`config.mk`:
```
export PLATFORM = asap7
export DESIGN_NAME = draw_pkt_serializer
export DESIGN_NICKNAME = d
export VERILOG_FILES = /design/src/rtl/draw_pkt_serializer.sv
export SDC_FILE = /design/constraint.sdc
export NUM_CORES = 1
export LEC_CHECK = 0
export BUFFER_PORTS_ARGS = -buffer_cell BUFx2_ASAP7_75t_R
export CAP_MARGIN = 20
export CORE_ASPECT_RATIO = 1.4
export CORE_MARGIN = 1
export CORE_UTILIZATION = 30
export CORNER = TC
export CTS_BUF_LIST = BUFx8_ASAP7_75t_R
export CTS_CLUSTER_SIZE = 40
export DETAILED_ROUTE_END_ITERATION = 7
export GPL_TIMING_DRIVEN = 0
export PLACE_DENSITY_LB_ADDON = 0.12
export SETUP_SLACK_MARGIN = 40.0
export SLEW_MARGIN = 25
export SYNTH_ARGS = -nofsm -noshare
export SYNTH_HDL_FRONTEND = slang
export SYNTH_SLANG_ARGS = --single-unit
```
`constraint.sdc`:
```
# times in ps, capacitances in fF
create_clock -name clk_in -period 675 [get_ports clk_in]
set_input_delay 0 -clock clk_in [delete_from_list [all_inputs] [get_ports clk_in]]
set_output_delay 0 -clock clk_in [all_outputs]
set_load 2 [all_outputs]
```
`src/rtl/draw_pkt_serializer.sv`:
```
// Frames one drawing sample as SYNC byte + payload bytes (LSB byte first), suppressing repeats of the last sent sample.
// Define DRAW_PKT_CHECKSUM_EN to append an XOR-of-payload checksum byte after the payload.
module draw_pkt_serializer #(
  parameter int unsigned X_WIDTH     = 9,
  parameter int unsigned Y_WIDTH     = 8,
  parameter int unsigned COLOR_WIDTH = 3,
  parameter logic [7:0]  SYNC_BYTE   = 8'hA5
) (
  input  logic                   clk_in,
  input  logic                   rst_n_in,
  input  logic [X_WIDTH-1:0]     x_in,
  input  logic [Y_WIDTH-1:0]     y_in,
  input  logic [COLOR_WIDTH-1:0] color_in,
  input  logic                   pen_down_in,
  input  logic                   sample_valid_in,
  output logic                   sample_ready_out,
  output logic [7:0]             byte_out,
  output logic                   byte_valid_out,
  input  logic                   byte_ready_in,
  output logic                   frame_done_out,
  output logic                   dropped_out
);

  localparam int unsigned PW        = X_WIDTH + Y_WIDTH + COLOR_WIDTH + 1;
  localparam int unsigned NUM_BYTES = (PW + 7) / 8;
  localparam int unsigned BW        = NUM_BYTES * 8;
  localparam int unsigned CNT_W     = (NUM_BYTES > 1) ? $clog2(NUM_BYTES) : 1;
  localparam logic [CNT_W-1:0] LAST_CNT = CNT_W'(NUM_BYTES - 1);

`ifdef DRAW_PKT_CHECKSUM_EN
  typedef enum logic [1:0] {S_IDLE, S_SYNC, S_PAYLOAD, S_CSUM} state_t;
`else
  typedef enum logic [1:0] {S_IDLE, S_SYNC, S_PAYLOAD} state_t;
`endif

  state_t           state_q, state_d;
  logic [PW-1:0]    sample_w;
  logic [PW-1:0]    last_q, last_d;
  logic             last_valid_q, last_valid_d;
  logic [BW-1:0]    shift_q, shift_d;
  logic [CNT_W-1:0] cnt_q, cnt_d;
  logic [7:0]       byte_q, byte_d;
  logic             byte_valid_q, byte_valid_d;
  logic             done_q, done_d;
  logic             drop_q, drop_d;
  logic             accept;
  logic             take;
`ifdef DRAW_PKT_CHECKSUM_EN
  logic [7:0]       csum_q, csum_d;
`endif

  assign sample_w         = {pen_down_in, color_in, y_in, x_in};
  assign sample_ready_out = (state_q == S_IDLE);
  assign accept           = sample_valid_in & sample_ready_out;
  assign take             = byte_valid_q & byte_ready_in;

  assign byte_out       = byte_q;
  assign byte_valid_out = byte_valid_q;
  assign frame_done_out = done_q;
  assign dropped_out    = drop_q;

  always_comb begin
    state_d      = state_q;
    last_d       = last_q;
    last_valid_d = last_valid_q;
    shift_d      = shift_q;
    cnt_d        = cnt_q;
    byte_d       = byte_q;
    byte_valid_d = byte_valid_q;
    done_d       = 1'b0;
    drop_d       = 1'b0;
`ifdef DRAW_PKT_CHECKSUM_EN
    csum_d       = csum_q;
`endif
    case (state_q)
      S_IDLE: begin
        if (accept) begin
          if (last_valid_q && (sample_w == last_q)) begin
            drop_d = 1'b1;
          end else begin
            state_d      = S_SYNC;
            last_d       = sample_w;
            last_valid_d = 1'b1;
            shift_d      = BW'(sample_w);
            cnt_d        = '0;
            byte_d       = SYNC_BYTE;
            byte_valid_d = 1'b1;
`ifdef DRAW_PKT_CHECKSUM_EN
            csum_d       = '0;
`endif
          end
        end
      end
      S_SYNC: begin
        if (take) begin
          state_d = S_PAYLOAD;
          byte_d  = shift_q[7:0];
          shift_d = shift_q >> 8;
        end
      end
      S_PAYLOAD: begin
        if (take) begin
`ifdef DRAW_PKT_CHECKSUM_EN
          csum_d = csum_q ^ byte_q;
`endif
          if (cnt_q == LAST_CNT) begin
`ifdef DRAW_PKT_CHECKSUM_EN
            state_d = S_CSUM;
            byte_d  = csum_q ^ byte_q;
`else
            state_d      = S_IDLE;
            byte_valid_d = 1'b0;
            done_d       = 1'b1;
`endif
          end else begin
            cnt_d   = cnt_q + 1'b1;
            byte_d  = shift_q[7:0];
            shift_d = shift_q >> 8;
          end
        end
      end
`ifdef DRAW_PKT_CHECKSUM_EN
      S_CSUM: begin
        if (take) begin
          state_d      = S_IDLE;
          byte_valid_d = 1'b0;
          done_d       = 1'b1;
        end
      end
`endif
      default: begin
        state_d      = S_IDLE;
        byte_valid_d = 1'b0;
      end
    endcase
  end

  // Reset aborts any frame in flight and forgets the last sample, so the next one is always sent.
  always_ff @(posedge clk_in or negedge rst_n_in) begin
    if (!rst_n_in) begin
      state_q      <= S_IDLE;
      last_q       <= '0;
      last_valid_q <= 1'b0;
      shift_q      <= '0;
      cnt_q        <= '0;
      byte_q       <= '0;
      byte_valid_q <= 1'b0;
      done_q       <= 1'b0;
      drop_q       <= 1'b0;
`ifdef DRAW_PKT_CHECKSUM_EN
      csum_q       <= '0;
`endif
    end else begin
      state_q      <= state_d;
      last_q       <= last_d;
      last_valid_q <= last_valid_d;
      shift_q      <= shift_d;
      cnt_q        <= cnt_d;
      byte_q       <= byte_d;
      byte_valid_q <= byte_valid_d;
      done_q       <= done_d;
      drop_q       <= drop_d;
`ifdef DRAW_PKT_CHECKSUM_EN
      csum_q       <= csum_d;
`endif
    end
  end

endmodule
```
# Word level (Yosys, flattened, before mapping)
# Index checks and enable logic that the tools add are counted.
# totals
reg_bits,61
latch_bits,0
ramBits,0
rom_bits,0
in_bits,25
out_inout_bits,12
elab_cells,67
memories,0
# op_classes
add_sub_neg,1
n_mul,0
n_div,0
magnitude_cmp,0
n_eq_ne,10
shift,0
muxes,34
n_bitwise,4
n_reduce_logical,9
# op_table
cell,count
$mux 24,5
$pmux 24 s3,1
$mux 8,5
$pmux 8 s3,1
$eq 21x21->1,1
$mux 2,9
$reduce_and 5->1,3
$mux 1,10
$ne 2x2->1 const B,5
$pmux 2 s3,1
$reduce_and 6->1,1
$eq 2x2->1 const B,2
$pmux 2 s2,1
$pmux 1 s3,1
$reduce_and 3->1,1
$reduce_bool 3->1,1
$add 2x1->2 const B,1
$and 1x1->1,2
$eq 2x1->1 const B,1
$logic_not 2->1,1
$ne 2x1->1 const B,1
$not 1->1,2
$reduce_bool 2->1,1
$logic_and 1x1->1,1

# Logic depth before layout (Yosys ltp)
# Gate-level depths: netlist of run 1.
# depth
ltp_word,5
mapped_depth,8
ltp_nobuf,6

# Worst setup path after synthesis of run 1
# No wires, ideal clock.
# synth_timing
path_kind,reg-to-reg
startpoint,reg last_q[18]
endpoint,reg shift_q[2]
setup_ps,28.6
arrival_ps,271.6
t_required_ps,646.4
setup_slack_ps,374.8
path_stages_with_launch,7
n_path_buf,1
synth_period_minus_slack_ps,300.2
cell_sequence,DFFASRHQNx1 -> XOR2x2 -> AND5x1 -> NAND3x1 -> OR5x1 -> BUFx3 -> AOI22x1
# synth_via
elab_chain_len,4
# synth_rtl
item,line_no,rtl
from (decl),38,"logic [PW-1:0] last_q, last_d;"
from (signal assigned),155,last_q <= last_d;
$eq 21x21->1,78,if (last_valid_q && (sample_w == last_q)) begin
$logic_and 1x1->1,78,
$ne 2x2->1 (no line),--,
$reduce_and 6->1 (no line),--,
to (signal assigned),157,shift_q <= shift_d;
to (decl),40,"logic [BW-1:0] shift_q, shift_d;"
# No other way between the ends.
# A chain may end at the register's enable or synchronous reset.

# Final worst setup path of run 1
# layout_timing
startpoint,reg last_q[15]
endpoint,reg shift_q[19]
# Same word-level chain as after synthesis.

==> results by group, run 1 <==
Outcome
  • Status: finished, final reports clean

Synth
  • Async SR Flop Fraction: 1.00
  • Synth Instances: 310
  • Top-count cell post-synth: DFFASRHQNx1
  • Top FF cell, synth: DFFASRHQNx1
  • Synth Area per Inst: 0.151 um2
  • Leading area contributor after synthesis: DFFASRHQNx1
  • Area contributors post-synth: DFFASRHQNx1, AOI211x1, AND3x1, AO21x1, AOI22x1
  • Synth top area share: 0.468
  • Seq cells post-synth: slightly below 60
  • Commonest cells in the netlist: DFFASRHQNx1, INVx1, AND3x1, AO21x1, AND2x2
  • Sequential area share after synthesis: 0.468
  • Post-synthesis cell type count: 35
  • Mapped Area: 47.0 um2
  • Yosys warning total: 1

GRT
  • Global-route wire length before repair: between 1.5 and 2 mm
  • Largest net degree at the start of global routing: 44
  • Total gr overflow: 0
  • Gr usage total: 0.0646
  • Vias in the first global route: 3212

Critical path
  • Arrival time worst endpoint: 356 ps
  • Crit start category: flip-flop
  • Reg2Reg Depth: 8
  • Crit Path Class: reg2reg
  • Crit. End Element: flip-flop
  • Critical path fanouts, max: 10
  • Required time worst endpoint: 709 ps

STA
  • Fmax: a little over 3000 MHz
  • Endpoints failing setup: 0
  • PnR worst setup slack: 353 ps
  • Period minus WS final: between 300 and 400 ps
  • Fin crit share: 0.477
  • Setup_tns: 0 ps
  • Final Skew: 2.98 ps
  • Final Hold Viols: 0
  • Rel. slew slack: 0.544
  • Tightest Pin Transition: 146 ps
  • RSZ-0062 raised after global routing: no
  • Final Slew Violations: 0

Clock network
  • H-tree levels: 3
  • Clk sink count: 58
  • Clock tree buffer depth: 2
  • Resize count post-CTS: 0
  • CTS tree: done
  • Root Buffer: BUFx8
  • Setup bufs post-CTS: 0
  • Clock latency on the worst-skew pair: 53 ps
  • Clk slew on worst S/H paths: 14 ps
  • Hold bufs inserted after CTS: 39
  • CTS buffer count: 9

Min path
  • Hold Crit Class: in2async

Die
  • Site row count: 54
  • Die Width: 12.6 um
  • Ports: 37
  • Starting Density: 0.306
  • Area of the die: 211 um2
  • Core area: 154 um2
  • Die H: 16.8 um

Detailed routing
  • Vias: 3392
  • First DRT Iteration DRCs: slightly below 60
  • DRT Wirelength: 1.08 mm
  • Via density per instance: approximately 6.0
  • DRC viols: 0
  • Final ANT Viol Nets: 0
  • DRT Pass-1 Iters: 2
  • Wire per inst: ~1.9 um

Placement
  • Port buffer count: 36
  • Pre-CTS setup slack: 353 ps
  • Placer congestion estimate: 0.537
  • Dpl hpwl: 784 um

Layout
  • FILL cells: 809
  • Nets: 478
  • FF+latch area: 22.0 um2
  • Inserted Diodes: 0
  • Area growth, synth to finish: 28.1%
  • Share of cells above drive strength 1: 0.343
  • Footprint of the multi-input gates: 21.1 um2

Power and ir drop
  • Max IR drop VDD: 2.16 mV
  • Lkg Pwr: 39.1 nW
  • Pwr/cell area: 9110 mW/mm2

Job
  • MaxCap Viol Count: 0
==> registers in the layout, indices dropped and copies added, names as in the netlist <==
signal          cells
byte_out            8
state_q             2
last_valid_q        1
frame_done_out      1
last_q             21
dropped_out         1
byte_valid_out      1
shift_q            21
cnt_q               2
==> cells in the final DEF (no fill, tap or decap), types with 8 or more instances in the layout <==
master	n
BUFx2	83
DFFASRHQNx1	58
TIEHIx1	58
INVx1	49
AND3x1	25
AO21x1	25
AND2x2	18
AOI22x1	15
AOI211x1	13
BUFx8	10
OA21x2	9
NOR2x1	8
AOI21x1	8
==> final timing paths <==
check                         endpoint  slack (ps)         from
hold / removal             shift_q[19]         0.6     rst_n_in
hold reg to reg            byte_out[1]          56  byte_out[1]
setup reg to reg           shift_q[19]         353   last_q[15]
setup / recovery           shift_q[19]         353   last_q[15]
min in group clk_in         shift_q[1]           1      x_in[1]
max in group asynchronous  byte_out[4]         582     rst_n_in
==> metal layers <==
metal,GRT usage,up-vias,wire (um)
M7,0,-,0
M6,0,0,0
M5,0.0195,0,27
M4,0.0165,32,51
M3,0.139,132,576
M2,0.139,1944,428
M1,-,1284,-
==> cells by family (layout without fill, tap and decap cells) <==
family,count (synthesis),after routing,share of synthesized area
compound gates,88,88,0.229
simple gates,87,87,0.179
buf+inv,64,155,0.0810
flops,58,58,0.468
xor+xnor,12,12,0.0425
other cells,1,58,0.000931
==> layout make-up <==
class	count	area share
multi-input cells	187	0.351
tie cells	58	0.0422
flip-flops and latches	58	0.366
repair buffers	75	0.0912
inverters	46	0.0335
clock inverters	6	0.00509
clock buffers	10	0.0291
plain buffers	18	0.0298
well taps	108	0.0524
==> critical path, cell delays in order (launching register included) <==
cell and delay, ps:
DFFASRHQNx1 71, AOI22x1 27, AND5x2 47, AND3x1 26, AND4x1 33, BUFx6f 23
OR2x6 25, BUFx12f 20, AO32x2 28
==> where the power goes <==
group          switching [mW]  internal (mW)  total [mW]
Combinational           0.137          0.123       0.260
Clock                  0.0395         0.0518      0.0913
Sequential             0.0342          0.163       0.197
==> stage by stage <==
| step | cells | cell area (um2) | hold WS (ps) | utilization | power (mW) |
|---|---|---|---|---|---|
| finish | 566 | 60.1 | 0.568 | 0.392 | 0.548 |
| CTS | 566 | 60.1 | 0.505 | 0.392 | 0.553 |
| global placement | 511 | 55.2 | 33.1 | 0.360 | 0.456 |
| global route | 566 | 60.1 | 1.22 | 0.392 | 0.572 |
| detailed placement | 511 | 55.2 | 33.3 | 0.360 | 0.457 |
| floorplan | 367 | 49.5 | -21.2 | - | 0.413 |
Note: power is estimated with default switching activity, not from simulation.
==> inputs of run 2 (changes only) <==
==> constraint.sdc (replaced) <==
# times in ps, capacitances in fF
create_clock -name clk_in -period 270 [get_ports clk_in]
set_input_delay 0 -clock clk_in [delete_from_list [all_inputs] [get_ports clk_in]]
set_output_delay 0 -clock clk_in [all_outputs]
set_load 2 [all_outputs]
==> run 2 against run 1 <==
  * The flow now finishes with violations (negative setup slack)
  * Flip-flop and latch count unchanged
  * Via count rose by 2.4%
  * Non-clock buffer count grew 27
  * Critical path depth stayed put
  * Utilization up 2.3 points
  * Worst setup slack worse by 390 ps
  * First-iteration DRC count grew 3.4%
  * Worst hold slack gained 0.73 ps
  * Design area grew 5.9%
  * Global-route usage is 0.15 points higher
  * Combinational power rose to 2.8 times the previous value
  * Final cell count up 4.8%
  * Critical endpoint unchanged
  * Largest power group unchanged
  * Highest routed layer unchanged
==> results by group, run 2 (synthesis results as in run 1) <==
Clock network
  • Clk sink count: between 50 and 60
  • CTS tree: done
  • Clock tree buffer depth: 2
  • Root Buffer: BUFx8
  • CTS buffer count: 9
  • H-tree levels: 3
  • Clk slew on worst S/H paths: around 15 ps
  • Clock latency on the worst-skew pair: 53 ps

Placement
  • Port buffer count: 36
  • Dpl hpwl: between 700 and 800 um
  • Placed insts: 511
  • Placer congestion estimate: 0.532
  • Pre-CTS setup slack: -48.9 ps

STA
  • Rel. slew slack: 0.562
  • Fin crit share: 1.13
  • Final Slew Violations: 0
  • Fmax: 3270 MHz
  • Final Hold Viols: 0
  • Final Skew: 3.29 ps
  • Period minus WS final: slightly above 300 ps
  • RSZ-0062 raised after global routing: yes
  • Setup_tns: -1348 ps
  • Endpoints failing setup: 55
  • PnR worst setup slack: -36.3 ps
  • Tightest Pin Transition: 140 ps

Min path
  • Hold Path Depth: 4
  • Hold EP: last_q[11]
  • HP Start: y_in[2]
  • Hold Crit Class: in2reg

Layout
  • Most common cell after layout, fill and taps aside: BUFx2
  • Commonest cells after routing, fill and taps aside: BUFx2, DFFASRHQNx1, TIEHIx1
  • Utilization after layout: 0.415
  • Footprint of the multi-input gates: around 21 um2
  • FF+latch area: 22.0 um2
  • Area growth, synth to finish: 35.6%
  • FILL cells: slightly above 800
  • Inserted Diodes: 0
  • Non-Filler Instances: 593
  • Nets: 505
  • Share of cells above drive strength 1: 0.388

Die
  • Die Width: roughly 13 um
  • Area of the die: 211 um2
  • Die H: between 15 and 20 um
  • Site row count: 54
  • Ports: 37
  • Core area: 154 um2
  • Starting Density: 0.306

Critical path
  • Arrival time worst endpoint: 341 ps
  • Critical path fanouts, max: 5
  • Crit. End Element: flip-flop
  • Reg-to-Reg Start: last_q[10]
  • Reg2Reg Depth: 8
  • Crit Path Class: reg2reg
  • Crit start category: flip-flop
  • Critical R2R Capture: shift_q[19]
  • Reg2Reg Setup Slack: -36 ps
  • Required time worst endpoint: 304 ps

Detailed routing
  • DRT Pass-1 Iters: 3
  • Via density per instance: about 5.9
  • Wire per inst: 1.88 um
  • Final ANT Viol Nets: 0
  • DRT Wirelength: 1.11 mm
  • DRC viols: 0
  • Vias: around 3500
  • First DRT Iteration DRCs: 61

Power and ir drop
  • Pwr/cell area: between 20000 and 25000 mW/mm2
  • Total power: ~1.4 mW
  • Max IR drop VDD: approximately 6.9 mV
  • Lkg Pwr: 45.5 nW

GRT
  • Global-route wire length before repair: roughly 1.7 mm
  • Largest net degree at the start of global routing: 31
  • Vias in the first global route: 3303
  • Gr usage total: 0.0662
  • Total gr overflow: 0

Outcome
  • Failing checks: negative setup slack
  • Status: complete, but fails checks

Job
  • MaxCap Viol Count: 0
-- run 2: cell count changes in the layout (fill, tap and decap cells not counted), sizes merged --
| cell | delta |
|---|---|
| BUF | +27 |
-- run 2: critical path, cell delays in order (launching register included) --
cell	delay [ps]
DFFASRHQNx1	63
XOR2x2	42
AND4x1	32
AND3x1	28
AND4x1	34
BUFx6f	20
OR2x6	23
BUFx12f	18
AO32x2	26
-- run 2: through the flow --
step | hold slack [ps] | instance area, um2
finish | 1.30 | 63.7
global route | 0.433 | 63.7
CTS | 0.768 | 63.3
detailed placement | 32.8 | 55.7
floorplan | -21.2 | 49.9
global placement | 33.0 | 55.7
-- run 2: cell type report --
class                      instances  share of cell area
buffer                            18              0.0350
multi-input combinational        187               0.336
inverter                          46              0.0316
tie                               58              0.0398
clock inverter                     6             0.00618
sequential                        58               0.345
timing repair buffer             102               0.129
clock buffer                      10              0.0275
tap                              108              0.0495
-- run 2: how the worst max path moves through the flow --
stage,cells after the start,slack (ps),startpoint,end
after floorplan,8,-26,last_q[19],shift_q[17]
after global placement,8,-48,last_q[18],shift_q[17]
final,8,-36,last_q[10],shift_q[19]
after global routing,8,-44,last_q[10],shift_q[19]
after CTS,8,-37,last_q[10],shift_q[19]
after detailed placement,8,-49,last_q[18],shift_q[17]
-- run 2: power by group --
group / total (mW) / switching [mW] / internal [mW]
Combinational: 0.724 / 0.362 / 0.362
Sequential: 0.489 / 0.0819 / 0.407
Clock: 0.236 / 0.104 / 0.132
Total: 1.45 / 0.548 / 0.901
-- run 2: layer usage --
layer  global-route usage  vias up  wire (um)
M3                  0.150      147        620
M1                      -     1339          -
M4                 0.0154       32         63
M5                 0.0197        0         27
M2                  0.134     1957        403
M7                      0        -          0
M6                      0        0          0
-- run 2: timing repair --
item,4_1_cts,5_1_grt
hold buffers,43,0
endpoints found under the setup margin,56,56
setup buffers,17,3
pin swaps,21,13
hold endpoints to repair,104,0
cloned,3,0
gates resized for setup,15,3
==> inputs of run 3 (changes only) <==
--- a/config.mk
+++ b/config.mk
@@ -15,7 +15,6 @@
 export CTS_CLUSTER_SIZE = 40
 export DETAILED_ROUTE_END_ITERATION = 7
 export GPL_TIMING_DRIVEN = 0
-export PLACE_DENSITY_LB_ADDON = 0.12
 export SETUP_SLACK_MARGIN = 40.0
 export SLEW_MARGIN = 25
 export SYNTH_ARGS = -nofsm -noshare
==> run 3 against run 2 <==
  * Critical endpoint is now shift_q[18]
  * Flip-flop and latch count stayed put
  * Fmax is 0.61% higher
  * The flow finishes with violations (negative hold slack, negative setup slack)
  * Worst hold slack worse by 1.6 ps
  * Wire length is 3.9% lower
  * Design area is 1.7% higher
  * Clock skew is 0.36 ps lower
  * Clock-buffer cell count stayed put
==> results by group, run 3 (synthesis results as in run 1) <==
Die
  • Die H: ~17 um
  • Die Width: roughly 13 um
  • Starting Density: 0.306
  • Area of the die: around 210 um2
  • Core area: around 150 um2
  • Ports: 37
  • Site row count: between 50 and 60

STA
  • Rel. slew slack: 0.714
  • Fin crit share: 1.13
  • Final Skew: 2.94 ps
  • Endpoints failing setup: 56
  • Worst hold slack: -0.286 ps
  • Final Slew Violations: 0
  • Final Hold Viols: 1
  • RSZ-0062 raised after global routing: yes
  • Tightest Pin Transition: 91.7 ps
  • Fmax: 3290 MHz
  • Period minus WS final: 304 ps
  • PnR worst setup slack: -34.4 ps

Detailed routing
  • M4 routed WL: 69 um
  • DRT Pass-1 Iters: 4
  • Vias: 3493
  • Wire per inst: 1.79 um
  • DRC viols: 0
  • M2 wire length: 364 um
  • DRT Wirelength: 1.07 mm
  • First DRT Iteration DRCs: 58
  • Via density per instance: 5.85
  • DR WL M3: slightly above 600 um
  • Final ANT Viol Nets: 0

Critical path
  • Crit Path Class: reg2reg
  • Required time worst endpoint: 304 ps
  • Reg-to-Reg Start: last_q[18]
  • Reg2Reg Depth: 8
  • Critical path fanouts, max: 5
  • Arrival time worst endpoint: roughly 340 ps
  • Crit. End Element: flip-flop
  • Reg2Reg Setup Slack: -34 ps
  • Critical R2R Capture: shift_q[18]
  • Crit start category: flip-flop
  • Launch point of the worst path: last_q[18]
  • Crit path to: shift_q[18]

GRT
  • Global-route wire length before repair: 1.69 mm
  • Gr usage total: 0.0639
  • Vias in the first global route: between 3000 and 4000
  • Largest net degree at the start of global routing: 22
  • Total gr overflow: 0

Clock network
  • CTS tree: done
  • Clock tree buffer depth: 2
  • Root Buffer: BUFx8
  • Clock latency on the worst-skew pair: around 53 ps
  • H-tree levels: 3
  • Clk slew on worst S/H paths: 15 ps
  • CTS buffer count: 9
  • Clk sink count: 58

Layout
  • Design area: 64.8 um2
  • Most common cell after layout, fill and taps aside: BUFx2
  • Nets: 509
  • FF+latch area: 22.0 um2
  • Commonest cells after routing, fill and taps aside: BUFx2, DFFASRHQNx1, TIEHIx1
  • Inserted Diodes: 0
  • FILL cells: 758
  • Area growth, synth to finish: 37.9%
  • Share of cells above drive strength 1: 0.393
  • Utilization after layout: 0.422
  • Non-Filler Instances: 597
  • Footprint of the multi-input gates: 21.4 um2

Placement
  • Placed insts: 514
  • Port buffer count: 36
  • Placer congestion estimate: around 0.55
  • Dpl hpwl: 775 um
  • Pre-CTS setup slack: -45.4 ps
  • Placed inst area: 56.5 um2

Job
  • MaxCap Viol Count: 0

Power and ir drop
  • Sequential share of power: 0.335
  • Clock power frac: 0.161
  • Pwr/cell area: 22400 mW/mm2
  • Max IR drop VDD: 5.78 mV
  • Switching Share: 0.377
  • Cell Int Power: 0.906 mW
  • P_sw: 0.548 mW
  • Combinational share of power: 0.504
  • Lkg Pwr: 47.9 nW

Outcome
  • Failing checks: negative hold slack, negative setup slack
  • Status: complete, but fails checks

Min path
  • Hold Crit Class: in2reg
-- run 3: changes by cell type in the layout (fill, tap and decap cells not counted), sizes merged --
| cell | change |
|---|---|
| BUF | +4 |
-- run 3: metrics by stage --
stage / TNS, ps / power, mW / hold WS (ps)
2_1_floorplan: -716 / 1.04 / -21.2
3_3_place_gp: -1660 / 1.14 / 33.3
3_5_place_dp: -1712 / 1.15 / 16.4
4_1_cts: -1440 / 1.45 / 0.0583
5_1_grt: -1833 / 1.51 / 2.17
6_report: -1493 / 1.45 / -0.286
-- run 3: worst min-delay path by stage --
stage | start | end | cells past startpoint
3_3_place_gp | y_in[7] | shift_q[16] | 2
2_1_floorplan | rst_n_in | byte_out[0] | 0
5_1_grt | x_in[2] | last_q[2] | 4
3_5_place_dp | rst_n_in | frame_done_out | 2
4_1_cts | x_in[1] | shift_q[1] | 4
6_report | x_in[1] | shift_q[1] | 4
-- run 3: critical path, cell delays in order, from the launching register on --
cell	delay, ps
DFFASRHQNx1	63
XOR2x2	42
AND4x1	32
AND3x1	28
AND4x1	33
BUFx6f	20
OR2x6	23
BUFx12f	18
AO32x2	27
-- run 3: what timing repair did --
action,CTS,global route
pin swaps,21,3
gates cloned,4,1
endpoints found under the hold margin,104,0
setup buffers,19,3
hold buffers,40,0
setup endpoints to repair,56,56
gates resized for setup,15,5
-- run 3: power by group through the flow --
stage / clock, mW / sequential (mW) / combinational (mW)
detailed placement: 0 / 0.500 / 0.648
global route: 0.245 / 0.494 / 0.770
floorplan: 0 / 0.488 / 0.552
finish: 0.234 / 0.487 / 0.733
global placement: 0 / 0.497 / 0.639
CTS: 0.236 / 0.487 / 0.725
-- run 3: metal layers --
| metal | up-vias | track usage | share of wire |
|---|---|---|---|
| M7 | - | 0 | 0 |
| M6 | 0 | 0 | 0 |
| M5 | 0 | 0.0233 | 0.029 |
| M4 | 28 | 0.0158 | 0.064 |
| M3 | 168 | 0.148 | 0.56 |
| M2 | 1949 | 0.121 | 0.34 |
| M1 | 1348 | - | - |
-- run 3: layout make-up --
cell class,count,share of cell area
Buffer,18,0.0349
Clock buffer,10,0.0270
Clock inverter,6,0.00608
Inverter,46,0.0311
Multi-Input combinational cell,187,0.331
Sequential cell,58,0.339
Tap cell,108,0.0486
Tie cell,58,0.0392
Timing Repair Buffer,106,0.143
